This run uses the IHP SG13G2 PDK with a modified .lib file. The gates' delay, capacitance and power values were changed, so the results differ from those of the original IHP SG13G2. The other PDK files (.lef, .gds, wire RC) are unchanged.

==> src/rtl/pr_pkg.sv <==
// Shared types and constants for the phase-run controller: the operating modes,
// the controller states and the shortest run length the counter may use.
package pr_pkg;

    typedef enum logic [1:0] {
        MODE_IDLE   = 2'd0,
        MODE_CONT   = 2'd1,
        MODE_BURST  = 2'd2,
        MODE_SINGLE = 2'd3
    } mode_e;

    typedef enum logic [1:0] {
        ST_IDLE  = 2'd0,
        ST_RUN   = 2'd1,
        ST_DRAIN = 2'd2
    } state_e;

    localparam int MIN_PERIOD = 3;

endpackage

==> src/rtl/pr_period_cnt.sv <==
// Run-period counter: counts 0..max(cfg_period,MIN_PERIOD) while enabled and
// flags the run-start cycle (count 0) and the last cycle of each run.
module pr_period_cnt
    import pr_pkg::*;
#(
    parameter int CNT_WIDTH = 16
) (
    input  logic                 clk,
    input  logic                 reset,
    input  logic                 en,
    input  logic                 start_en,
    input  logic [CNT_WIDTH-1:0] cfg_period,
    output logic                 start,
    output logic                 last
);

    logic [CNT_WIDTH-1:0] cnt_q, cnt_d;
    logic [CNT_WIDTH-1:0] per_q, per_d;
    logic [CNT_WIDTH-1:0] per_eff;

    // Count 0 is never the terminal count, so per_q is only compared once it holds this run's value.
    assign last  = en && (cnt_q != '0) && (cnt_q == per_q);
    assign start = start_en && (cnt_q == '0);

    always_comb begin
        per_eff = (cfg_period < CNT_WIDTH'(MIN_PERIOD)) ? CNT_WIDTH'(MIN_PERIOD) : cfg_period;
        cnt_d   = cnt_q;
        per_d   = per_q;
        if (!en) begin
            cnt_d = '0;
        end else if (last) begin
            cnt_d = '0;
        end else begin
            cnt_d = cnt_q + CNT_WIDTH'(1);
        end
        if (en && (cnt_q == '0)) begin
            per_d = per_eff;
        end
    end

    always_ff @(posedge clk or posedge reset) begin
        if (reset) begin
            cnt_q <= '0;
            per_q <= '0;
        end else begin
            cnt_q <= cnt_d;
            per_q <= per_d;
        end
    end

endmodule

==> src/rtl/pr_run_ctrl.sv <==
// Phase-run controller: sequences measurement runs, captures the first phase
// strobe of each participating channel and presents one result per run.
module pr_run_ctrl
    import pr_pkg::*;
#(
    parameter int CHANNELS  = 3,
    parameter int PH_WIDTH  = 16,
    parameter int CNT_WIDTH = 16,
    parameter int RUNS      = 3
) (
    input  logic                             clk,
    input  logic                             reset,
    input  logic [1:0]                       cfg_mode,
    input  logic                             cfg_arm,
    input  logic [CNT_WIDTH-1:0]             cfg_period,
    input  logic [CHANNELS-1:0]              ch_mask,
    output logic                             start,
    input  logic [CHANNELS-1:0]              ch_valid,
    input  logic [CHANNELS*PH_WIDTH-1:0]     ch_phase,
    output logic                             out_valid,
    input  logic                             out_ready,
    output logic [CHANNELS*PH_WIDTH-1:0]     out_phase,
    output logic [(CHANNELS-1)*PH_WIDTH-1:0] out_diff,
    output logic [CHANNELS-1:0]              out_timeout,
    output logic [15:0]                      out_run,
    output logic [7:0]                       overrun_cnt,
    output logic                             busy
);

    localparam int RW = $clog2(RUNS + 1);

    state_e                        state_q, state_d;
    mode_e                         mode_q, mode_d;
    logic [RW-1:0]                 rem_q, rem_d;
    logic [15:0]                   run_idx_q, run_idx_d;
    logic [15:0]                   cur_run_q, cur_run_d;
    logic                          run_open_q, run_open_d;
    logic [CHANNELS-1:0]           mask_q, mask_d;
    logic [CHANNELS-1:0]           cap_q, cap_d;
    logic [CHANNELS*PH_WIDTH-1:0]  ph_q, ph_d;
    logic                          out_valid_q, out_valid_d;
    logic [CHANNELS*PH_WIDTH-1:0]  out_phase_q, out_phase_d;
    logic [CHANNELS-1:0]           out_timeout_q, out_timeout_d;
    logic [15:0]                   out_run_q, out_run_d;
    logic [7:0]                    ovr_q, ovr_d;
    logic                          run_last;
    logic                          close;

    pr_period_cnt #(.CNT_WIDTH(CNT_WIDTH)) u_period_cnt (
        .clk       (clk),
        .reset     (reset),
        .en        (state_q != ST_IDLE),
        .start_en  (state_q == ST_RUN),
        .cfg_period(cfg_period),
        .start     (start),
        .last      (run_last)
    );

    // cap_q only ever holds masked channels, so equality means every participant reported.
    assign close = run_open_q && ((cap_q == mask_q) || run_last);

    always_comb begin
        state_d = state_q;
        mode_d  = mode_q;
        rem_d   = rem_q;
        case (state_q)
            ST_IDLE: begin
                if (cfg_mode == MODE_CONT) begin
                    state_d = ST_RUN;
                    mode_d  = MODE_CONT;
                end else if (cfg_arm && (cfg_mode == MODE_BURST)) begin
                    state_d = ST_RUN;
                    mode_d  = MODE_BURST;
                    rem_d   = RW'(RUNS);
                end else if (cfg_arm && (cfg_mode == MODE_SINGLE)) begin
                    state_d = ST_RUN;
                    mode_d  = MODE_SINGLE;
                    rem_d   = RW'(1);
                end
            end
            ST_RUN: begin
                if (start && (mode_q != MODE_CONT)) begin
                    rem_d = rem_q - RW'(1);
                    if (rem_q == RW'(1)) begin
                        state_d = ST_DRAIN;
                    end
                end else if (run_last && ((cfg_mode == MODE_IDLE) ||
                             ((mode_q == MODE_CONT) && (cfg_mode != MODE_CONT)))) begin
                    state_d = ST_DRAIN;
                end
            end
            ST_DRAIN: begin
                if (close || !run_open_q) begin
                    state_d = ST_IDLE;
                end
            end
            default: state_d = ST_IDLE;
        endcase
    end

    always_comb begin
        run_idx_d     = run_idx_q;
        cur_run_d     = cur_run_q;
        run_open_d    = run_open_q;
        mask_d        = mask_q;
        cap_d         = cap_q;
        ph_d          = ph_q;
        out_valid_d   = out_valid_q;
        out_phase_d   = out_phase_q;
        out_timeout_d = out_timeout_q;
        out_run_d     = out_run_q;
        ovr_d         = ovr_q;

        // Strobes in the start cycle fall through: run_open_q is still low there.
        if (start) begin
            run_open_d = 1'b1;
            mask_d     = ch_mask;
            cap_d      = '0;
            ph_d       = '0;
            cur_run_d  = run_idx_q;
            run_idx_d  = run_idx_q + 16'd1;
        end else if (close) begin
            run_open_d = 1'b0;
        end else if (run_open_q) begin
            for (int i = 0; i < CHANNELS; i++) begin
                if (mask_q[i] && ch_valid[i] && !cap_q[i]) begin
                    cap_d[i]                   = 1'b1;
                    ph_d[i*PH_WIDTH +: PH_WIDTH] = ch_phase[i*PH_WIDTH +: PH_WIDTH];
                end
            end
        end

        if (close) begin
            if (!out_valid_q || out_ready) begin
                out_valid_d   = 1'b1;
                out_phase_d   = ph_q;
                out_timeout_d = mask_q & ~cap_q;
                out_run_d     = cur_run_q;
            end else if (ovr_q != 8'hFF) begin
                ovr_d = ovr_q + 8'd1;
            end
        end else if (out_valid_q && out_ready) begin
            out_valid_d = 1'b0;
        end
    end

    always_ff @(posedge clk or posedge reset) begin
        if (reset) begin
            state_q       <= ST_IDLE;
            mode_q        <= MODE_IDLE;
            rem_q         <= '0;
            run_idx_q     <= '0;
            cur_run_q     <= '0;
            run_open_q    <= 1'b0;
            mask_q        <= '0;
            cap_q         <= '0;
            ph_q          <= '0;
            out_valid_q   <= 1'b0;
            out_phase_q   <= '0;
            out_timeout_q <= '0;
            out_run_q     <= '0;
            ovr_q         <= '0;
        end else begin
            state_q       <= state_d;
            mode_q        <= mode_d;
            rem_q         <= rem_d;
            run_idx_q     <= run_idx_d;
            cur_run_q     <= cur_run_d;
            run_open_q    <= run_open_d;
            mask_q        <= mask_d;
            cap_q         <= cap_d;
            ph_q          <= ph_d;
            out_valid_q   <= out_valid_d;
            out_phase_q   <= out_phase_d;
            out_timeout_q <= out_timeout_d;
            out_run_q     <= out_run_d;
            ovr_q         <= ovr_d;
        end
    end

    generate
        for (genvar gi = 0; gi < CHANNELS - 1; gi++) begin : g_diff
            assign out_diff[gi*PH_WIDTH +: PH_WIDTH] =
                out_phase_q[(gi+1)*PH_WIDTH +: PH_WIDTH] - out_phase_q[0 +: PH_WIDTH];
        end
    endgenerate

    assign out_valid   = out_valid_q;
    assign out_phase   = out_phase_q;
    assign out_timeout = out_timeout_q;
    assign out_run     = out_run_q;
    assign overrun_cnt = ovr_q;
    assign busy        = (state_q != ST_IDLE);

endmodule

==> config.mk <==
export PLATFORM = ihp-sg13g2
export DESIGN_NAME = pr_run_ctrl
export DESIGN_NICKNAME = d
export VERILOG_FILES = /design/src/rtl/pr_pkg.sv /design/src/rtl/pr_period_cnt.sv /design/src/rtl/pr_run_ctrl.sv
export SDC_FILE = /design/constraint.sdc
export NUM_CORES = 1
export LEC_CHECK = 0
export BUFFER_PORTS_ARGS = -buffer_cell sg13g2_buf_4
export CAP_MARGIN = 20
export CORE_MARGIN = 20
export CORE_UTILIZATION = 35
export DETAILED_ROUTE_END_ITERATION = 6
export LIB_FILES = /design/modified/sg13g2_stdcell_typ_1p20V_25C.lib
export PLACE_DENSITY = 0.66
export SYNTH_ARGS = -nofsm -noshare
export SYNTH_HDL_FRONTEND = slang
export SYNTH_HIERARCHICAL = 1
export SYNTH_SLANG_ARGS = --single-unit
==> constraint.sdc <==
create_clock -name clk -period 3.11 [get_ports clk]
set_input_delay 0 -clock clk [delete_from_list [all_inputs] [get_ports clk]]
set_output_delay 0 -clock clk [all_outputs]
set_load 0.01 [all_outputs]
==> ihp-sg13g2_excerpts/config.mk <==
# Excerpt of ihp-sg13g2/config.mk
# A value set with ?= is a default, which the design's own settings replace.
export DONT_USE_CELLS += \
sg13g2_lgcp_1 \
sg13g2_sighold \
sg13g2_slgcp_1 \
sg13g2_dfrbp_2
export IO_PLACER_V ?= Metal2
export IO_PLACER_H ?= Metal3
export CORE_MARGIN ?= 17.5
export PLACE_DENSITY ?= 0.65
export MIN_ROUTING_LAYER    ?= Metal2
export MAX_ROUTING_LAYER    ?= Metal5
==> ihp-sg13g2_excerpts/tech.lef <==
# Excerpt of ihp-sg13g2/lef/sg13g2_tech.lef
LAYER Metal2
  TYPE ROUTING ;
  DIRECTION VERTICAL ;
  PITCH 0.48 ;
  WIDTH 0.20 ;
END Metal2
LAYER Metal3
  TYPE ROUTING ;
  DIRECTION HORIZONTAL ;
  PITCH 0.42 ;
  WIDTH 0.20 ;
END Metal3
LAYER Metal4
  TYPE ROUTING ;
  DIRECTION VERTICAL ;
  PITCH 0.48 ;
  WIDTH 0.20 ;
END Metal4
LAYER Metal5
  TYPE ROUTING ;
  DIRECTION HORIZONTAL ;
  PITCH 0.42 ;
  WIDTH 0.20 ;
END Metal5
# Excerpt of ihp-sg13g2/lef/sg13g2_stdcell.lef
SITE CoreSite
  CLASS CORE ;
  SIZE 0.48 BY 3.78 ;
END CoreSite
==> ihp-sg13g2_excerpts/setRC.tcl <==
# Excerpt of ihp-sg13g2/setRC.tcl
# kohm/um and pF/um, for estimates until the routed wires are extracted.
set_layer_rc -layer Metal2 -resistance 2.53519E-03 -capacitance 1.69121E-04
set_layer_rc -layer Metal3 -resistance 1.54329E-03 -capacitance 1.82832E-04
set_layer_rc -layer Metal4 -resistance 6.31424E-04 -capacitance 1.66454E-04
set_layer_rc -layer Metal5 -resistance 6.84051E-04 -capacitance 8.57431E-05
set_wire_rc -signal -resistance 2.07259E-03 -capacitance 1.73072E-04
set_wire_rc -clock -resistance 2.48603E-03 -capacitance 1.44812E-04
==> ihp-sg13g2_excerpts/modified/cells.lib <==
/* modified .lib (not the original values) */
/* An excerpt, not the whole library; the values are the modified ones that the flow read. Cells:
   for some kinds of gate, the type with the most total area after synthesis of the first run. Some
   cells of the worst setup path after synthesis of the first run are included. Some of that path's
   arcs have their delay table, with only the index points near the path's slews and loads. Where
   several tables fit an arc's edges, the slowest sets its delay; tables that set no delay on this
   path are left out. Further tables are examples, with their first few index points only.
   Everything else is left out. */
/* /design/modified/sg13g2_stdcell_typ_1p20V_25C.lib (modified) */
library (sg13g2_stdcell_typ_1p20V_25C) {
  delay_model : table_lookup;
  capacitive_load_unit (1,pf);
  leakage_power_unit : "1pW";
  time_unit : "1ns";
  voltage_unit : "1V";
  nom_voltage : 1.2;
  power_lut_template (POWER_7x7ds1) {
    variable_1 : input_transition_time;
    variable_2 : total_output_net_capacitance;
  }
  lu_table_template (TIMING_DELAY_7x7ds1) {
    variable_1 : input_net_transition;
    variable_2 : total_output_net_capacitance;
  }
  power_lut_template (passive_POWER_7x1ds1) {
    variable_1 : input_transition_time;
  }
  cell (sg13g2_a21oi_1) {
    area : 9.072;
    cell_leakage_power : 144.241;
    pin (Y) {
      direction : "output";
      function : "!((A1*A2)+B1)";
      max_capacitance : 0.3;
      timing () {
        related_pin : "A1";
        timing_sense : negative_unate;
        timing_type : combinational;
        cell_rise (TIMING_DELAY_7x7ds1) {
          index_1 ("0.0186, 0.0966, 0.174");
          index_2 ("0.001, 0.0234, 0.039");
          values ( \
            "0.0239242, 0.0911385, 0.137055", \
            "0.0370504, 0.107693, 0.153826", \
            "0.0442357, 0.121611, 0.168331" \
          );
        }
      }
    }
    pin (A1) {
      direction : "input";
      capacitance : 0.00343587;
    }
    pin (A2) {
      direction : "input";
      capacitance : 0.00347642;
    }
    pin (B1) {
      direction : "input";
      capacitance : 0.00328125;
    }
  }
  cell (sg13g2_and2_1) {
    area : 9.072;
    cell_leakage_power : 152.747;
    pin (X) {
      direction : "output";
      function : "(A*B)";
      max_capacitance : 0.3;
    }
    pin (A) {
      direction : "input";
      capacitance : 0.00205947;
    }
    pin (B) {
      direction : "input";
      capacitance : 0.00205426;
    }
  }
  cell (sg13g2_and4_1) {
    area : 14.5152;
    pin (X) {
      direction : "output";
      function : "(A*B*C*D)";
      max_capacitance : 0.3;
      timing () {
        related_pin : "B";
        timing_sense : positive_unate;
        timing_type : combinational;
        cell_rise (TIMING_DELAY_7x7ds1) {
          index_1 ("0.0186, 0.0966");
          index_2 ("0.001, 0.0234, 0.039");
          values ( \
            "0.082929, 0.137018, 0.166246", \
            "0.10208, 0.156354, 0.185889" \
          );
        }
      }
    }
    pin (A) {
      direction : "input";
      capacitance : 0.00191951;
    }
    pin (B) {
      direction : "input";
      capacitance : 0.00202159;
    }
    pin (C) {
      direction : "input";
      capacitance : 0.00201786;
    }
    pin (D) {
      direction : "input";
      capacitance : 0.00202431;
    }
  }
  cell (sg13g2_buf_1) {
    area : 7.2576;
    cell_leakage_power : 226.15;
    pin (X) {
      direction : "output";
      function : "A";
      max_capacitance : 0.3;
    }
    pin (A) {
      direction : "input";
      capacitance : 0.00208232;
    }
  }
  cell (sg13g2_buf_8) {
    area : 23.5872;
    pin (X) {
      direction : "output";
      function : "A";
      max_capacitance : 2.4;
      timing () {
        related_pin : "A";
        timing_sense : positive_unate;
        timing_type : combinational;
        cell_rise (TIMING_DELAY_7x7ds1) {
          index_1 ("0.0186, 0.0966, 0.174");
          index_2 ("0.001, 0.1872");
          values ( \
            "0.0474898, 0.109404", \
            "0.0796267, 0.142541", \
            "0.100535, 0.165118" \
          );
        }
      }
    }
    pin (A) {
      direction : "input";
      capacitance : 0.00788052;
    }
  }
  cell (sg13g2_dfrbpq_1) {
    area : 48.9888;
    cell_leakage_power : 954.665;
    pin (Q) {
      direction : "output";
      function : "IQ";
      max_capacitance : 0.3;
      timing () {
        related_pin : "CLK";
        timing_sense : non_unate;
        timing_type : rising_edge;
        cell_fall (TIMING_DELAY_7x7ds1) {
          index_1 ("0.0186, 0.0966");
          index_2 ("0.001, 0.0234");
          values ( \
            "0.132685, 0.179841", \
            "0.165029, 0.212294" \
          );
        }
      }
    }
    pin (CLK) {
      direction : "input";
      capacitance : 0.00218805;
      internal_power () {
        rise_power (passive_POWER_7x1ds1) {
          index_1 ("0.0186, 0.0966");
          values ( \
            "0.00872697, 0.0084218" \
          );
        }
      }
    }
    pin (D) {
      direction : "input";
      capacitance : 0.0011215;
    }
    pin (RESET_B) {
      direction : "input";
      capacitance : 0.00401846;
    }
    ff (IQ,IQN) {
      clear : "RESET_B'";
      clocked_on : "CLK";
      next_state : "D";
    }
  }
  cell (sg13g2_inv_1) {
    area : 5.4432;
    cell_leakage_power : 82.5342;
    pin (Y) {
      direction : "output";
      function : "!(A)";
      max_capacitance : 0.3;
      timing () {
        related_pin : "A";
        timing_sense : negative_unate;
        timing_type : combinational;
        cell_rise (TIMING_DELAY_7x7ds1) {
          index_1 ("0.0186, 0.0966");
          index_2 ("0.001, 0.0234");
          values ( \
            "0.0162461, 0.0670686", \
            "0.0314684, 0.100629" \
          );
        }
      }
    }
    pin (A) {
      direction : "input";
      capacitance : 0.00263805;
    }
  }
  cell (sg13g2_mux2_1) {
    area : 18.144;
    cell_leakage_power : 436.02;
    pin (X) {
      direction : "output";
      function : "(!S*A0)+(S*A1)";
      max_capacitance : 0.3;
      timing () {
        related_pin : "A0";
        timing_sense : positive_unate;
        timing_type : combinational;
        cell_rise (TIMING_DELAY_7x7ds1) {
          index_1 ("0.0186, 0.0966, 0.174");
          index_2 ("0.001, 0.0234");
          values ( \
            "0.0482127, 0.0913093", \
            "0.0698852, 0.113185", \
            "0.0846331, 0.128478" \
          );
        }
      }
      internal_power () {
        related_pin : "S";
        rise_power (POWER_7x7ds1) {
          index_1 ("0.0186, 0.0966, 0.174");
          index_2 ("0.001, 0.0234, 0.039");
          values ( \
            "0.0056276, 0.00586357, 0.00588062", \
            "0.00557097, 0.00579497, 0.00583118", \
            "0.00555162, 0.00573173, 0.00576992" \
          );
        }
      }
    }
    pin (A0) {
      direction : "input";
      capacitance : 0.00225225;
    }
    pin (A1) {
      direction : "input";
      capacitance : 0.00233653;
    }
    pin (S) {
      direction : "input";
      capacitance : 0.00409075;
    }
  }
  cell (sg13g2_nand2_1) {
    area : 7.2576;
    cell_leakage_power : 155.179;
    pin (Y) {
      direction : "output";
      function : "!(A*B)";
      max_capacitance : 0.3;
      internal_power () {
        related_pin : "B";
        rise_power (POWER_7x7ds1) {
          index_1 ("0.0186, 0.0966, 0.174");
          index_2 ("0.001, 0.0234");
          values ( \
            "0.00187979, 0.00202197", \
            "0.00173278, 0.00189078", \
            "0.00184489, 0.00183136" \
          );
        }
      }
    }
    pin (A) {
      direction : "input";
      capacitance : 0.00245304;
    }
    pin (B) {
      direction : "input";
      capacitance : 0.0025314;
    }
  }
  cell (sg13g2_nand4_1) {
    area : 10.8864;
    pin (Y) {
      direction : "output";
      function : "!(A*B*C*D)";
      max_capacitance : 0.3;
      timing () {
        related_pin : "D";
        timing_sense : negative_unate;
        timing_type : combinational;
        cell_fall (TIMING_DELAY_7x7ds1) {
          index_1 ("0.0186, 0.0966");
          index_2 ("0.001, 0.0234");
          values ( \
            "0.0522625, 0.164361", \
            "0.0685402, 0.182691" \
          );
        }
      }
    }
    pin (A) {
      direction : "input";
      capacitance : 0.00244038;
    }
    pin (B) {
      direction : "input";
      capacitance : 0.00255879;
    }
    pin (C) {
      direction : "input";
      capacitance : 0.00257471;
    }
    pin (D) {
      direction : "input";
      capacitance : 0.00254944;
    }
  }
  cell (sg13g2_nor2_1) {
    area : 7.2576;
    cell_leakage_power : 145.116;
    pin (Y) {
      direction : "output";
      function : "!(A+B)";
      max_capacitance : 0.3;
      timing () {
        related_pin : "B";
        timing_sense : negative_unate;
        timing_type : combinational;
        cell_rise (TIMING_DELAY_7x7ds1) {
          index_1 ("0.0186, 0.0966");
          index_2 ("0.001, 0.0234");
          values ( \
            "0.0265828, 0.125913", \
            "0.0437387, 0.152391" \
          );
        }
      }
    }
    pin (A) {
      direction : "input";
      capacitance : 0.00297987;
    }
    pin (B) {
      direction : "input";
      capacitance : 0.00286068;
    }
  }
  cell (sg13g2_o21ai_1) {
    area : 9.072;
    cell_leakage_power : 146.902;
    pin (Y) {
      direction : "output";
      function : "!((A1+A2)*B1)";
      max_capacitance : 0.3;
      timing () {
        related_pin : "A1";
        timing_sense : negative_unate;
        timing_type : combinational;
        cell_rise (TIMING_DELAY_7x7ds1) {
          index_1 ("0.0186, 0.0966, 0.174");
          index_2 ("0.001, 0.0234, 0.039");
          values ( \
            "0.0394365, 0.13194, 0.195281", \
            "0.0562555, 0.151059, 0.214566", \
            "0.0671916, 0.167421, 0.231161" \
          );
        }
      }
    }
    pin (A1) {
      direction : "input";
      capacitance : 0.00374242;
    }
    pin (A2) {
      direction : "input";
      capacitance : 0.00370807;
    }
    pin (B1) {
      direction : "input";
      capacitance : 0.00356269;
    }
  }
  cell (sg13g2_or2_1) {
    area : 9.072;
    pin (X) {
      direction : "output";
      function : "(A+B)";
      max_capacitance : 0.3;
      timing () {
        related_pin : "B";
        timing_sense : positive_unate;
        timing_type : combinational;
        cell_fall (TIMING_DELAY_7x7ds1) {
          index_1 ("0.0186, 0.0966");
          index_2 ("0.001, 0.0234");
          values ( \
            "0.0610716, 0.107064", \
            "0.0837637, 0.130371" \
          );
        }
      }
    }
    pin (A) {
      direction : "input";
      capacitance : 0.00249344;
    }
    pin (B) {
      direction : "input";
      capacitance : 0.00232009;
    }
  }
  cell (sg13g2_or3_1) {
    area : 12.7008;
    cell_leakage_power : 247.504;
    pin (X) {
      direction : "output";
      function : "(A+B+C)";
      max_capacitance : 0.3;
    }
    pin (A) {
      direction : "input";
      capacitance : 0.00262017;
    }
    pin (B) {
      direction : "input";
      capacitance : 0.00255291;
    }
    pin (C) {
      direction : "input";
      capacitance : 0.00242711;
    }
  }
  cell (sg13g2_xnor2_1) {
    area : 14.5152;
    cell_leakage_power : 264.883;
    pin (Y) {
      direction : "output";
      function : "!(A^B)";
      max_capacitance : 0.3;
    }
    pin (A) {
      direction : "input";
      capacitance : 0.00511583;
    }
    pin (B) {
      direction : "input";
      capacitance : 0.00463036;
    }
  }
  cell (sg13g2_xor2_1) {
    area : 14.5152;
    pin (X) {
      direction : "output";
      function : "(A^B)";
      max_capacitance : 0.3;
      timing () {
        related_pin : "B";
        timing_sense : positive_unate;
        timing_type : combinational;
        when : "!A";
        cell_rise (TIMING_DELAY_7x7ds1) {
          index_1 ("0.0186, 0.0966, 0.174");
          index_2 ("0.001, 0.0234, 0.039");
          values ( \
            "0.0389266, 0.10574, 0.151953", \
            "0.0552115, 0.123155, 0.169759", \
            "0.0662834, 0.134266, 0.180864" \
          );
        }
      }
    }
    pin (A) {
      direction : "input";
      capacitance : 0.0052282;
    }
    pin (B) {
      direction : "input";
      capacitance : 0.00467341;
    }
  }
}
# results with the modified .lib
### Word level (Yosys, flattened, before mapping)

Cells that the tools add are included.

* bits of input ports: 76
* output and inout bits: 110
* word-level logic and storage cells: 134
* register bits: 201

* bitwise logic cells: 3
* $lt $le $gt $ge: 1
* reductions and logical operators: 48
* $add $sub $neg: 6
* mux-type cells: 35
* equal/unequal tests: 21

Operators by type and width (count)
* $mux 48: 3
* $mux 16: 6
* $add 16x1->16 const B: 2
* $sub 16x16->16: 2
* $mux 2: 13
* $logic_and 1x1->1: 17
* $eq 16x16->1: 1
* $logic_not 16->1: 1
* $lt 16x2->1 const B: 1
* $reduce_bool 16->1: 1
* $reduce_bool 2->1: 8
* $reduce_and 3->1: 4
* $mux 3: 3
* $ne 3x3->1 const B: 3
* $add 8x1->8 const B: 1
* $eq 2x1->1 const B: 4
* $mux 1: 8
* $ne 2x2->1 const B: 4
* $ne 8x8->1 const B: 1
* $reduce_and 4->1: 2
* $eq 2x2->1 const B: 3
* $ne 2x1->1 const B: 3
* $pmux 2 s3: 1
* $reduce_and 2->1: 3
* other kinds (11): 19

### Logic depth before layout (Yosys ltp)

Gate-level depths: netlist of the first run.

* depth after elaboration: 8
* mapped depth: 15
* mapped depth without buffers: 13

### Cells and area by module

Netlist of the first run, hierarchy kept.

Modules (own cells, without submodules)
* pr_run_ctrl: area an instance 14812.6 µm², times used 1, cells an instance 797, seq. area each 8279.1 µm²
* pr_period_cnt: area an instance 3160.7 µm², times used 1, cells an instance 163, seq. area each 1567.6 µm²

### Worst setup path after synthesis of the first run

Ideal clock, no wire load.

* path kind: register -> register
* start point: register u_period_cnt.cnt_q[9]
* end point: register run_idx_q[15]
* path buffers: 2
* slack: 1750 ps
* period minus slack after synthesis: 1360 ps
* data arrival time: 1260 ps
* stages on the path, launching flop included: 16
* required time: 3010 ps
* library setup time: 100 ps
* cells stage by stage: dfrbpq_1 buf_8 nor4_1 and4_1 and2_1 buf_8 nand4_1 or2_1 nor2_2 nand3_1 nor2_2 nand3_1 nor2_2 nand4_1 nor2_1 xor2_1

* cells in the longest elaborated chain, start to end: 2

Ends and longest elaborated chain
* start, declared: RTL line pr_period_cnt.sv:17 `logic [CNT_WIDTH-1:0] cnt_q, cnt_d;`
* start signal, assigned: RTL line pr_period_cnt.sv:46 `cnt_q <= cnt_d;`
* $logic_not 16->1: RTL line pr_period_cnt.sv:23 `assign start = start_en && (cnt_q == '0);`
* $logic_and 1x1->1: RTL line pr_period_cnt.sv:23
* net start: RTL line pr_run_ctrl.sv:17 `output logic start,`
* end signal, assigned: RTL line pr_run_ctrl.sv:167 `run_idx_q <= run_idx_d;`
* end, declared: RTL line pr_run_ctrl.sv:35 `logic [15:0] run_idx_q, run_idx_d;`

The timed path passes the listed nets, and every way through them passes these cells.
A chain may end at the register's enable or synchronous reset.

### Worst setup path in the final report of the first run

* start point: register u_period_cnt.cnt_q[13]
* end point: register out_phase_q[22] (netlist: out_phase[22])

* cells in the longest elaborated chain, start to end: 6
* elaborated cells on any way between the ends: 7
* those cells by class: eq/ne (1); reduce/logical (6)

Ends and longest elaborated chain
* $reduce_bool 16->1: RTL line pr_period_cnt.sv:22 `assign last = en && (cnt_q != '0) && (cnt_q == per_q);`
* $logic_and 1x1->1: RTL line pr_period_cnt.sv:22
* $logic_and 1x1->1 *: RTL line pr_period_cnt.sv:22
* net run_last: RTL line pr_run_ctrl.sv:46 `logic run_last;`
* $logic_or 1x1->1 *: RTL line pr_run_ctrl.sv:60 `assign close = run_open_q && ((cap_q == mask_q) || run_last);`
* $logic_and 1x1->1 *: RTL line pr_run_ctrl.sv:60
* $reduce_and 2->1 (no line) *
* end signal, assigned: RTL line pr_run_ctrl.sv:174 `out_phase_q <= out_phase_d;`
* end, declared: RTL line pr_run_ctrl.sv:42 `logic [CHANNELS*PH_WIDTH-1:0] out_phase_q, out_phase_d;`

The timed path passes the listed nets; every way through them passes the cells marked *.

### The excerpt's cells in the synthesized netlist of the first run

Instances and area
* dfrbpq_1: count 201, area 9846.7 µm²
* mux2_1: count 97, area 1760.0 µm²
* nand2_1: count 160, area 1161.2 µm²
* xnor2_1: count 60, area 870.9 µm²
* a21oi_1: count 73, area 662.3 µm²
* xor2_1: count 34, area 493.5 µm²
* o21ai_1: count 35, area 317.5 µm²
* buf_1: count 42, area 304.8 µm²
* nor2_1: count 34, area 246.8 µm²
* inv_1: count 34, area 185.1 µm²
* nand4_1: count 15, area 163.3 µm²
* buf_8: count 5, area 117.9 µm²
* or3_1: count 8, area 101.6 µm²
* and2_1: count 10, area 90.7 µm²
* and4_1: count 5, area 72.6 µm²
* or2_1: count 8, area 72.6 µm²
* other types (19): count 139, area 1505.8 µm²
* total: count 960, area 17973.3 µm²

### Slew, load and delay along the worst setup path after synthesis of the first run

Ideal clock, no wire load.

* path kind: register -> register
* clock arrival at the launching flip-flop: 0.0000 ns

Arcs
* dfrbpq_1: pins CLK -> Q, edges rise -> fall, input transition 0.0000 ns, fanout 1, load capacitance 0.0078 pF, cell delay 0.1392 ns, arrival at the output 0.1392 ns
* buf_8: pins A -> X, edges fall -> fall, input transition 0.0291 ns, fanout 9, load capacitance 0.0246 pF, cell delay 0.0649 ns, arrival at the output 0.2041 ns
* nor4_1: pins A -> Y, edges fall -> rise, input transition 0.0213 ns, fanout 1, load capacitance 0.0020 pF, cell delay 0.0969 ns, arrival at the output 0.3010 ns
* and4_1: pins B -> X, edges rise -> rise, input transition 0.0758 ns, fanout 3, load capacitance 0.0127 pF, cell delay 0.1254 ns, arrival at the output 0.4264 ns
* and2_1: pins B -> X, edges rise -> rise, input transition 0.0496 ns, fanout 2, load capacitance 0.0180 pF, cell delay 0.0882 ns, arrival at the output 0.5146 ns
* buf_8: pins A -> X, edges rise -> rise, input transition 0.0553 ns, fanout 6, load capacitance 0.0151 pF, cell delay 0.0673 ns, arrival at the output 0.5819 ns
* nand4_1: pins A -> Y, edges rise -> fall, input transition 0.0194 ns, fanout 2, load capacitance 0.0069 pF, cell delay 0.0658 ns, arrival at the output 0.6477 ns
* or2_1: pins B -> X, edges fall -> fall, input transition 0.0723 ns, fanout 2, load capacitance 0.0100 pF, cell delay 0.0953 ns, arrival at the output 0.7430 ns
* nor2_2: pins B -> Y, edges fall -> rise, input transition 0.0346 ns, fanout 3, load capacitance 0.0100 pF, cell delay 0.0479 ns, arrival at the output 0.7909 ns
* nand3_1: pins C -> Y, edges rise -> fall, input transition 0.0460 ns, fanout 2, load capacitance 0.0100 pF, cell delay 0.0763 ns, arrival at the output 0.8672 ns
* nor2_2: pins B -> Y, edges fall -> rise, input transition 0.0687 ns, fanout 3, load capacitance 0.0100 pF, cell delay 0.0564 ns, arrival at the output 0.9236 ns
* nand3_1: pins C -> Y, edges rise -> fall, input transition 0.0501 ns, fanout 2, load capacitance 0.0100 pF, cell delay 0.0772 ns, arrival at the output 1.0008 ns
* nor2_2: pins B -> Y, edges fall -> rise, input transition 0.0687 ns, fanout 4, load capacitance 0.0127 pF, cell delay 0.0632 ns, arrival at the output 1.0640 ns
* nand4_1: pins D -> Y, edges rise -> fall, input transition 0.0577 ns, fanout 2, load capacitance 0.0074 pF, cell delay 0.0927 ns, arrival at the output 1.1567 ns
* nor2_1: pins B -> Y, edges fall -> rise, input transition 0.0770 ns, fanout 1, load capacitance 0.0048 pF, cell delay 0.0572 ns, arrival at the output 1.2139 ns
* xor2_1: pins B -> X, edges rise -> rise, input transition 0.0511 ns, fanout 1, load capacitance 0.0011 pF, cell delay 0.0460 ns, arrival at the output 1.2600 ns

* data arrival time: 1.2600 ns
* required time: 3.0105 ns
* slack: 1.7505 ns

# results with the modified .lib
==> results of run 1 <==
==> worst paths after layout <==
kind	slack [ps]	startpoint	depth (start not counted)	end
max	1430	u_period_cnt/cnt_q[13]	11	out_phase[22]
min	200	ch_phase[29]	4	ph_q[29]
max reg2reg	1430	u_period_cnt/cnt_q[13]	11	out_phase[22]
min reg2reg	210	run_idx_q[15]	1	run_idx_q[15]
max in group asynchronous	1840	reset	8	out_phase[30]
min in group asynchronous	290	reset	3	u_period_cnt/per_q[11]
==> flip-flops by register name, summed over array words and instances, names as in the netlist, 2 cells and up <==
name and cells:
u_period_cnt/cnt_q 16, cur_run_q 16, state_q 2, ph_q 48, cap_q 3, out_timeout 3
u_period_cnt/per_q 16, run_idx_q 16, mode_q 2, mask_q 3, out_run 16, overrun_cnt 8
rem_q 2, out_phase 48
==> cells in the mapped netlist, types with 10 or more instances <==
cell type,instances
dfrbpq_1,201
nand2_1,160
mux2_1,97
a21oi_1,73
xnor2_1,60
buf_1,42
nand2b_1,35
o21ai_1,35
inv_1,34
nor2_1,34
xor2_1,34
a221oi_1,21
nor2b_1,20
nand3_1,18
nand4_1,15
and2_1,10
==> power by group <==
part	total, mW	switching [mW]	internal (mW)
logic	2.82	1.52	1.30
clock network	1.64	0.666	0.972
registers	4.01	0.390	3.63
==> routing by layer <==
layer	share of wire, %	vias up	routed length, um	global-route usage (%)
Metal4	0.75	0	286	0
Metal5	0	-	0	0
Metal1	-	4083	-	-
Metal2	54	3498	20600	17.3
Metal3	45	76	17400	11.4
==> cell type report <==
| class | count | area [um2] |
|---|---|---|
| fillers | 2865 | 26800 |
| flip-flops and latches | 201 | 9850 |
| multi-input cells | 673 | 7450 |
| repair buffers | 354 | 4700 |
| clock buffers | 35 | 1440 |
| inverters | 34 | 185 |
==> kinds of logic (layout without fill, tap and decap cells) <==
| kind of cell | count (synthesis) | in the layout |
|---|---|---|
| buffers and inverters | 86 | 423 |
| muxes | 97 | 97 |
| AOI/OAI and AO/OA | 138 | 138 |
| xor gates and xnor gates | 94 | 94 |
| DFF | 201 | 201 |
| and+or+nand+nor | 344 | 344 |
==> timing repair <==
action                    in CTS  in global routing
setup buffers                  0                  0
hold buffers                  87                  0
hold endpoints to repair      78                  0
==> worst max-delay path, stage by stage, from the launching register on <==
cell and delay [ps]:
dfrbpq_1 190, nor4_1 150, and4_1 160, nor4_2 50, and2_1 70, o21ai_1 90, nand2b_1 120, buf_1 130
buf_1 150, buf_1 180, buf_1 180, mux2_1 120
==> flow_metrics.tcl, run 1 <==
set metrics [dict create \
    run_status "completed" \
    globalRouteTotalUtil_pct 7.04 \
    vias_per_cell 5.90 \
    setup_violations 0 \
    complex_gate_fraction_of_the_synthesized_area_pct 7.76 \
    die_w_um 267 \
    path_clk_slew_ps 20 \
    max-cap-violations 0 \
    period_minus_slack_ps 1680 \
    die_h_um 267 \
    grt_max_degree 9 \
    wire_length_of_the_first_global_routing_pass_um 59400 \
    dp_cells 1175 \
    worstSetupStartpointType "flip-flop" \
    grt_setup_unrepaired "false" \
    post_cts_resized 0 \
    synth_warnings 4 \
    path_class "reg2reg" \
    post_synth_xor_area_fraction_pct 7.59 \
    ys.flop_type "dfrbpq_1" \
    critPathCaptureType "flip-flop" \
    yosys-mux-area-fraction_pct 9.79 \
    simple_gate_portion_of_the_synthesized_area_pct 16.3 \
    cts_buffer_depth 3 \
    timing.final.max_slew_violations 0 \
    totalWireLength_um 38300 \
    top_area_cell_type_share_of_the_netlist_area_pct 54.8 \
    cts_tree "built" \
    timing.hold.worst.class "in2reg" \
    peakVddDrop_mv 15.8 \
    placement.cell_area_um2 20800 \
    worstMarginPinSlew_ps 245 \
    antenna_violating_nets_post_route 0 \
    yosys_register_bits 201 \
    cts_num_sinks 201 \
    layout.core_utilization_pct 46.9 \
    clk_root_buffer_cell "buf_8" \
    synth_comb_area_leader "simple AND/OR/NAND/NOR gates" \
    fmax_mhz 595 \
    wire_per_inst_um 29.5 \
    critical_path_arrival_ps 1820 \
    detailed_place_hpwl_um 30400 \
    cts_htree_levels 2 \
    fin_skew_ps 6.39 \
    design.final.nets 1371 \
    syn_inst 960 \
    sequential_element_share_of_the_synthesized_area_pct 54.8 \
    globalplace.congestion 0.580 \
    power_leakage_nw 3260 \
    antenna_found_initial 0 \
    synth.avg_cell_area_um2 18.7 \
    design.core.area_um2 50400 \
    final_hold_violations 0 \
    first_global_vias 8230 \
    power.density_nw_per_um2 359 \
    number_of_drc_markers_after_the_initial_detailed_route_iteration 299 \
    synth.net_count 1036 \
    num_antenna_cells 0 \
    drive_gt1_share_pct 18.0 \
    postLayoutSetupSlackWorst_ps 1430 \
    total_neg_setup_slack_ps 0 \
    post_synth_main_area_contributors "dfrbpq_1 55%, mux2_1 9.8%, nand2_1 6.5%" \
    hold-worst-slack_ps 201 \
    cts-buffers-inserted 31 \
    total_power_mw 8.48 \
    final_cell_mix "201 x dfrbpq_1, 185 x buf_4, 160 x nand2_1" \
    global_route.overflow_total 0 \
    most_frequent_standard_cell_in_the_layout_excluding_fill_and_tap_cells "dfrbpq_1" \
    syn2layout_area_growth_pct 31.5 \
    synth_area_leader_cell "dfrbpq_1" \
    drt-pass1-iter-count 4 \
    floorplan.tapcells 0 \
    final_min_period_over_clock_period_pct 54.1 \
    fp.dieArea_um2 71100 \
    placementRows 59 \
    clock_latency_ps 240 \
    design.portCount 186 \
    finalNonFillerCells 1297 \
    via_count 7657 \
    syn_area_um2 18000 \
    final_area_um2 23600 \
    io_buffers 185 \
    dp_worst_setup_slack_ps 1410 \
    initial_utilization_pct 35.6 \
    drv_fanout 0 \
    count_of_unresolved_drc_violations_after_routing 0 \
    yosys.cell_types.count 35 \
    worst_ep_required_time_ps 3250 \
    timing.critical_path.fanout_max 8 \
    max_slew_margin_pct 90.2 \
]
Power figures use the tool's default switching activity.
==> run 2, diff against run 1 <==
--- a/config.mk
+++ b/config.mk
@@ -11,7 +11,7 @@
 export CORE_UTILIZATION = 35
 export DETAILED_ROUTE_END_ITERATION = 6
 export LIB_FILES = /design/modified/sg13g2_stdcell_typ_1p20V_25C.lib
-export PLACE_DENSITY = 0.66
+export PLACE_DENSITY = 0.68
 export SYNTH_ARGS = -nofsm -noshare
 export SYNTH_HDL_FRONTEND = slang
 export SYNTH_HIERARCHICAL = 1
==> constraint.sdc (replaced) <==
create_clock -name clk -period 1.5 [get_ports clk]
set_input_delay 0 -clock clk [delete_from_list [all_inputs] [get_ports clk]]
set_output_delay 0 -clock clk [all_outputs]
set_load 0.01 [all_outputs]
# results with the modified .lib
==> flow_metrics.tcl, run 2 (same netlist as run 1, synthesis figures left out) <==
set metrics [dict create \
    r2r_setup_slack_ps 150 \
    fin_skew_ps 8.62 \
    timing.critical_path.cells "nor2b_2, nor3_2, o21ai_1, a221oi_1, or3_2, a21oi_2, o21ai_1, o21ai_1, nand3_1, and2_1, xnor2_1, buf_4" \
    critPathCaptureType "primary output" \
    power_leakage_nw 3260 \
    multiInputGateArea_um2 7490 \
    run_status "completed" \
    most_frequent_standard_cell_in_the_layout_excluding_fill_and_tap_cells "dfrbpq_1" \
    drt-pass1-iter-count 4 \
    fill_cells 2794 \
    clk_root_buffer_cell "buf_8" \
    hold_critical_path_endpoint "ph_q[2]" \
    max_slew_margin_pct 91.7 \
    period_minus_slack_ps 1350 \
    power.density_nw_per_um2 741 \
    timing.final.max_slew_violations 0 \
    die_h_um 267 \
    fp.dieArea_um2 71100 \
    cts-buffers-inserted 31 \
    reg2reg_from "u_period_cnt/cnt_q[12]" \
    design.core.area_um2 50400 \
    path_buf_inv 1 \
    area.sequential_um2 9850 \
    cts_tree "built" \
    cts_buffer_depth 3 \
    timing.hold.worst.class "in2reg" \
    cts_num_sinks 201 \
    worst_setup_sp "out_phase[1]" \
    max-cap-violations 0 \
    layout.core_utilization_pct 47.3 \
    io_buffers 185 \
    path_clk_slew_ps 20 \
    worstSetupStartpointType "flip-flop" \
    count_of_unresolved_drc_violations_after_routing 0 \
    syn2layout_area_growth_pct 32.7 \
    worstMarginPinSlew_ps 208 \
    placement.cell_area_um2 21000 \
    final_hold_violations 0 \
    drive_gt1_share_pct 19.8 \
    antenna_violating_nets_post_route 0 \
    cts_htree_levels 2 \
    totalWireLength_um 39100 \
    via_count 7746 \
    instance_count_along_the_most_critical_hold_path 4 \
    drv_fanout 0 \
    cpMostUsedCell "o21ai_1" \
    antenna_found_initial 0 \
    design.final.nets 1390 \
    grt_setup_unrepaired "true" \
    number_of_drc_markers_after_the_initial_detailed_route_iteration 324 \
    die_w_um 267 \
    first_global_vias 8256 \
    wire_per_inst_um 29.7 \
    globalRouteTotalUtil_pct 7.15 \
    critical_path_arrival_ps 1350 \
    vias_per_cell 5.89 \
    globalplace.congestion 0.582 \
    worst_path_largest_cell_delay_ps 190 \
    design.portCount 186 \
    final_cell_mix "199 x dfrbpq_1, 187 x buf_4, 160 x nand2_1" \
    wire_length_of_the_first_global_routing_pass_um 60100 \
    global_route.overflow_total 0 \
    cell_with_the_largest_stage_delay_on_the_worst_path "dfrbpq_2" \
    path_class "reg2out" \
    setup_violations 0 \
    floorplan.tapcells 0 \
    ff2ff_path_depth 13 \
    hold_path.startpoint "ch_phase[2]" \
    r2r-end "run_idx_q[14]" \
    final_min_period_over_clock_period_pct 90.3 \
    grt_max_degree 9 \
    total_neg_setup_slack_ps 0 \
    initial_utilization_pct 35.6 \
    fmax_mhz 738 \
    final_area_um2 23900 \
    worst_ep_required_time_ps 1500 \
    clock_latency_ps 240 \
    detailed_place_hpwl_um 31100 \
    peakVddDrop_mv 12.9 \
    placementRows 59 \
    critPathTopFamily "simple AND/OR/NAND/NOR gates" \
    num_antenna_cells 0 \
    timing.critical_path.fanout_max 7 \
]
-- run 2: timing repair --
| action | in CTS | in global routing |
|---|---|---|
| gates resized for setup | 0 | 9 |
| setup buffers | 0 | 3 |
| hold buffers | 79 | 0 |
| endpoints found under the setup margin | 0 | 52 |
| hold endpoints to repair | 81 | 0 |
-- run 2: where the power goes --
group	internal (mW)	switching (mW)	total [mW]
combinational	2.82	3.22	6.04
sequential	7.52	0.758	8.28
clock	2.01	1.34	3.36
total	12.4	5.32	17.7
-- run 2: worst max path at each step --
stage,endpoint,depth (start not counted)
after CTS,out_diff[15],12
after floorplan,run_idx_q[15],15
final,out_diff[15],12
after global routing,out_diff[15],12
after detailed placement,ph_q[46],11
after global placement,ph_q[42],9
-- run 2: per-layer routing --
| layer | global-route usage [%] | wire length [um] | vias up |
|---|---|---|---|
| Metal4 | 0 | 450 | 0 |
| Metal2 | 18.1 | 21500 | 3536 |
| Metal3 | 11.2 | 17100 | 76 |
| Metal5 | 0 | 0 | - |
| Metal1 | - | - | 4134 |
-- run 2: area by class of cell --
type                       count  share of cell area (%)
sequential                   201                    41.3
multi-input combinational    673                    31.4
timing repair buffer         373                    20.5
clock buffer                  35                    6.05
inverter                      34                   0.783
-- run 2: metrics by stage --
stage	power [mW]	hold WS (ps)	std cells	setup WS (ps)
after CTS	17.8	176	1313	1.70
after detailed placement	14.3	120	1199	79.5
after global routing	18.8	176	1316	-10.7
after global placement	14.1	119	1199	116
final	17.7	199	1316	146
after floorplan	11.6	50.0	960	140
-- run 2: worst reg2reg max path: stages (launching register included) --
cell,delay (ps)
dfrbpq_1,150
nor4_2,130
and4_1,130
and2_1,70
nand4_1,70
or2_1,100
nor2_2,60
nand3_1,90
nor2_2,70
nand3_1,80
nor2_2,80
nand4_1,80
buf_1,80
xnor2_1,40
==> run 3, diff against run 2 <==
--- a/config.mk
+++ b/config.mk
@@ -14,5 +14,4 @@
 export PLACE_DENSITY = 0.68
 export SYNTH_ARGS = -nofsm -noshare
 export SYNTH_HDL_FRONTEND = slang
-export SYNTH_HIERARCHICAL = 1
 export SYNTH_SLANG_ARGS = --single-unit
# results with the modified .lib
==> flow_metrics.tcl, run 3 <==
set metrics [dict create \
    metal4_wirelength_um 632 \
    instance_count_along_the_most_critical_hold_path 4 \
    ys.flop_type "dfrbpq_1" \
    antenna_found_initial 0 \
    timing.final.max_slew_violations 0 \
    fill_cells 2706 \
    critPathCaptureType "primary output" \
    floorplan.tapcells 0 \
    fp.dieArea_um2 69700 \
    antenna_violating_nets_post_route 0 \
    final_min_period_over_clock_period_pct 92.2 \
    max_slew_margin_pct 91.4 \
    power.density_nw_per_um2 826 \
    yosys.cell_types.count 34 \
    hold_critical_path_endpoint "ph_q[45]" \
    clock_power_share_pct 17.7 \
    power_share_of_the_sequential_group_pct 42.7 \
    r2r_setup_slack_ps 120 \
    run_status "completed" \
    worst_ep_required_time_ps 1500 \
    wire_length_of_the_first_global_routing_pass_um 55000 \
    wl_metal2_um 19700 \
    clock_latency_ps 240 \
    postLayoutSetupSlackWorst_ps 117 \
    fin_skew_ps 14.0 \
    worstMarginPinSlew_ps 215 \
    grt_max_degree 9 \
    top_area_cell_type_share_of_the_netlist_area_pct 56.1 \
    total_neg_setup_slack_ps 0 \
    syn_area_um2 17600 \
    cts_buffer_depth 3 \
    dp_worst_setup_slack_ps 126 \
    placementRows 58 \
    synth.net_count 982 \
    sequential_element_share_of_the_synthesized_area_pct 56.1 \
    drt-pass1-iter-count 4 \
    globalplace.congestion 0.527 \
    cts-buffers-inserted 31 \
    global_route.overflow_total 0 \
    yosys.cell_count.top_type "dfrbpq_1" \
    first_global_vias 7638 \
    cts_htree_levels 2 \
    wire_per_inst_um 29.5 \
    final_cell_mix "196 x dfrbpq_1, 190 x buf_4, 96 x mux2_1" \
    internal-power_mw 12.9 \
    sw_frac_of_total_pct 32.6 \
    hold_path.startpoint "ch_phase[45]" \
    synth.avg_cell_area_um2 19.4 \
    syn_inst 906 \
    num_antenna_cells 0 \
    vias_per_cell 5.85 \
    setup_violations 0 \
    io_buffers 185 \
    count_of_unresolved_drc_violations_after_routing 0 \
    yosys_register_bits 201 \
    drv_fanout 0 \
    die_w_um 264 \
    worstSetupStartpointType "flip-flop" \
    via_count 7234 \
    period_minus_slack_ps 1380 \
    timing.critical_path.fanout_max 6 \
    fmax_mhz 723 \
    detailed_place_hpwl_um 28700 \
    critical_path_arrival_ps 1380 \
    reg2reg_from "u_period_cnt.cnt_q[12]" \
    path_clk_slew_ps 20 \
    initial_utilization_pct 35.8 \
    most_frequent_standard_cell_in_the_layout_excluding_fill_and_tap_cells "dfrbpq_1" \
    synth_common_cells "201 x dfrbpq_1, 96 x mux2_1, 82 x inv_1" \
    globalRouteTotalUtil_pct 6.73 \
    cts_tree "built" \
    peakVddDrop_mv 9.39 \
    path_class "reg2out" \
    synth_warnings 1 \
    combPwrFrac_pct 39.7 \
    power_leakage_nw 3180 \
    syn2layout_area_growth_pct 32.2 \
    timing.hold.worst.class "in2reg" \
    design.core.area_um2 49000 \
    ff2ff_path_depth 11 \
    final_hold_violations 0 \
    wl_metal3_um 16200 \
    post_synth_main_area_contributors "dfrbpq_1 56%, mux2_1 9.9%, xnor2_1 5.6%" \
    design.final.nets 1311 \
    max-cap-violations 0 \
    clk_root_buffer_cell "buf_8" \
    totalWireLength_um 36500 \
    die_h_um 264 \
    drive_gt1_share_pct 21.0 \
    number_of_drc_markers_after_the_initial_detailed_route_iteration 282 \
    design.portCount 186 \
    synth_area_leader_cell "dfrbpq_1" \
    p_switching_mw 6.24 \
    r2r-end "run_idx_q[15]" \
    cts_num_sinks 201 \
]
run 3: cell count changes after synthesis, moves of 13 or more:
cell      delta
a21oi_1     -36
nor2_1      +13
a22oi_1     +46
inv_1       +48
nand2_1    -116
a221oi_1    -15
run 3: final cells by class:
class | instances | area, um2 | share of cell area (%)
flip-flops and latches | 201 | 9860 | 42.5
multi-input cells | 569 | 6820 | 29.4
clock buffers | 35 | 1440 | 6.22
repair buffers | 350 | 4640 | 20.0
inverters | 82 | 448 | 1.93
run 3: through the flow:
| step | cells | hold WS, ps | util, % | total power [mW] | area [um2] |
|---|---|---|---|---|---|
| 2_1_floorplan | 906 | 46.3 | - | 12.3 | 17600 |
| 6_report | 1237 | 206 | 47.3 | 19.2 | 23200 |
| 4_1_cts | 1234 | 181 | 47.1 | 19.3 | 23100 |
| 5_1_grt | 1237 | 182 | 47.3 | 20.4 | 23200 |
| 3_5_place_dp | 1121 | 121 | 41.6 | 15.7 | 20400 |
| 3_3_place_gp | 1121 | 121 | 41.6 | 15.6 | 20400 |
run 3: layer usage:
metal | up-vias | global-route usage, % | share of wire, %
Metal5 | - | 0 | 0
Metal1 | 3869 | - | -
Metal2 | 3271 | 16.9 | 54
Metal3 | 94 | 10.7 | 44
Metal4 | 0 | 0 | 1.7
run 3: critical path, cell delays in order (launching register included):
cell and delay, ps:
dfrbpq_2 170, nor2b_2 80, a221oi_1 130, nor4_2 50, nor3_2 140, buf_2 110, o21ai_1 50, nand2_1 30
a221oi_1 50, nor2_2 90, buf_2 90, o21ai_1 40, xnor2_1 40, buf_4 80
run 3: cells by family after synthesis:
family,synth area share (%)
AND/OR/NAND/NOR,12.8
multiplexers,9.92
AO/OA/AOI/OAI,7.17
buffers and inverters,5.35
flip-flops,56.1
XOR/XNOR,8.68
run 3: power groups by stage:
stage          clock, mW  combinational (mW)  sequential, mW
2_1_floorplan          0                4.29            7.96
5_1_grt             3.63                8.45            8.35
4_1_cts             3.45                7.62            8.21
3_5_place_dp           0                7.44            8.25
6_report            3.39                7.61            8.18
3_3_place_gp           0                7.36            8.23
run 3: worst max-delay path by stage:
stage                          to  slack [ps]  cells past startpoint                   start
global route         out_diff[31]         -10                     12           out_phase[32]
floorplan           run_idx_q[15]         200                     14   u_period_cnt.cnt_q[8]
global placement    run_idx_q[15]         150                     11  u_period_cnt.cnt_q[12]
detailed placement       ph_q[23]         130                     12  u_period_cnt.cnt_q[12]
CTS                  out_diff[15]          20                     12            out_phase[0]
finish               out_diff[14]         120                     13            out_phase[0]
run 3: timing repair:
item | in CTS | in global routing
hold endpoints to repair | 76 | 0
hold buffers | 78 | 0
resized for setup | 2 | 13
setup buffers | 0 | 3
pin swaps | 0 | 6
setup endpoints to repair | 3 | 6
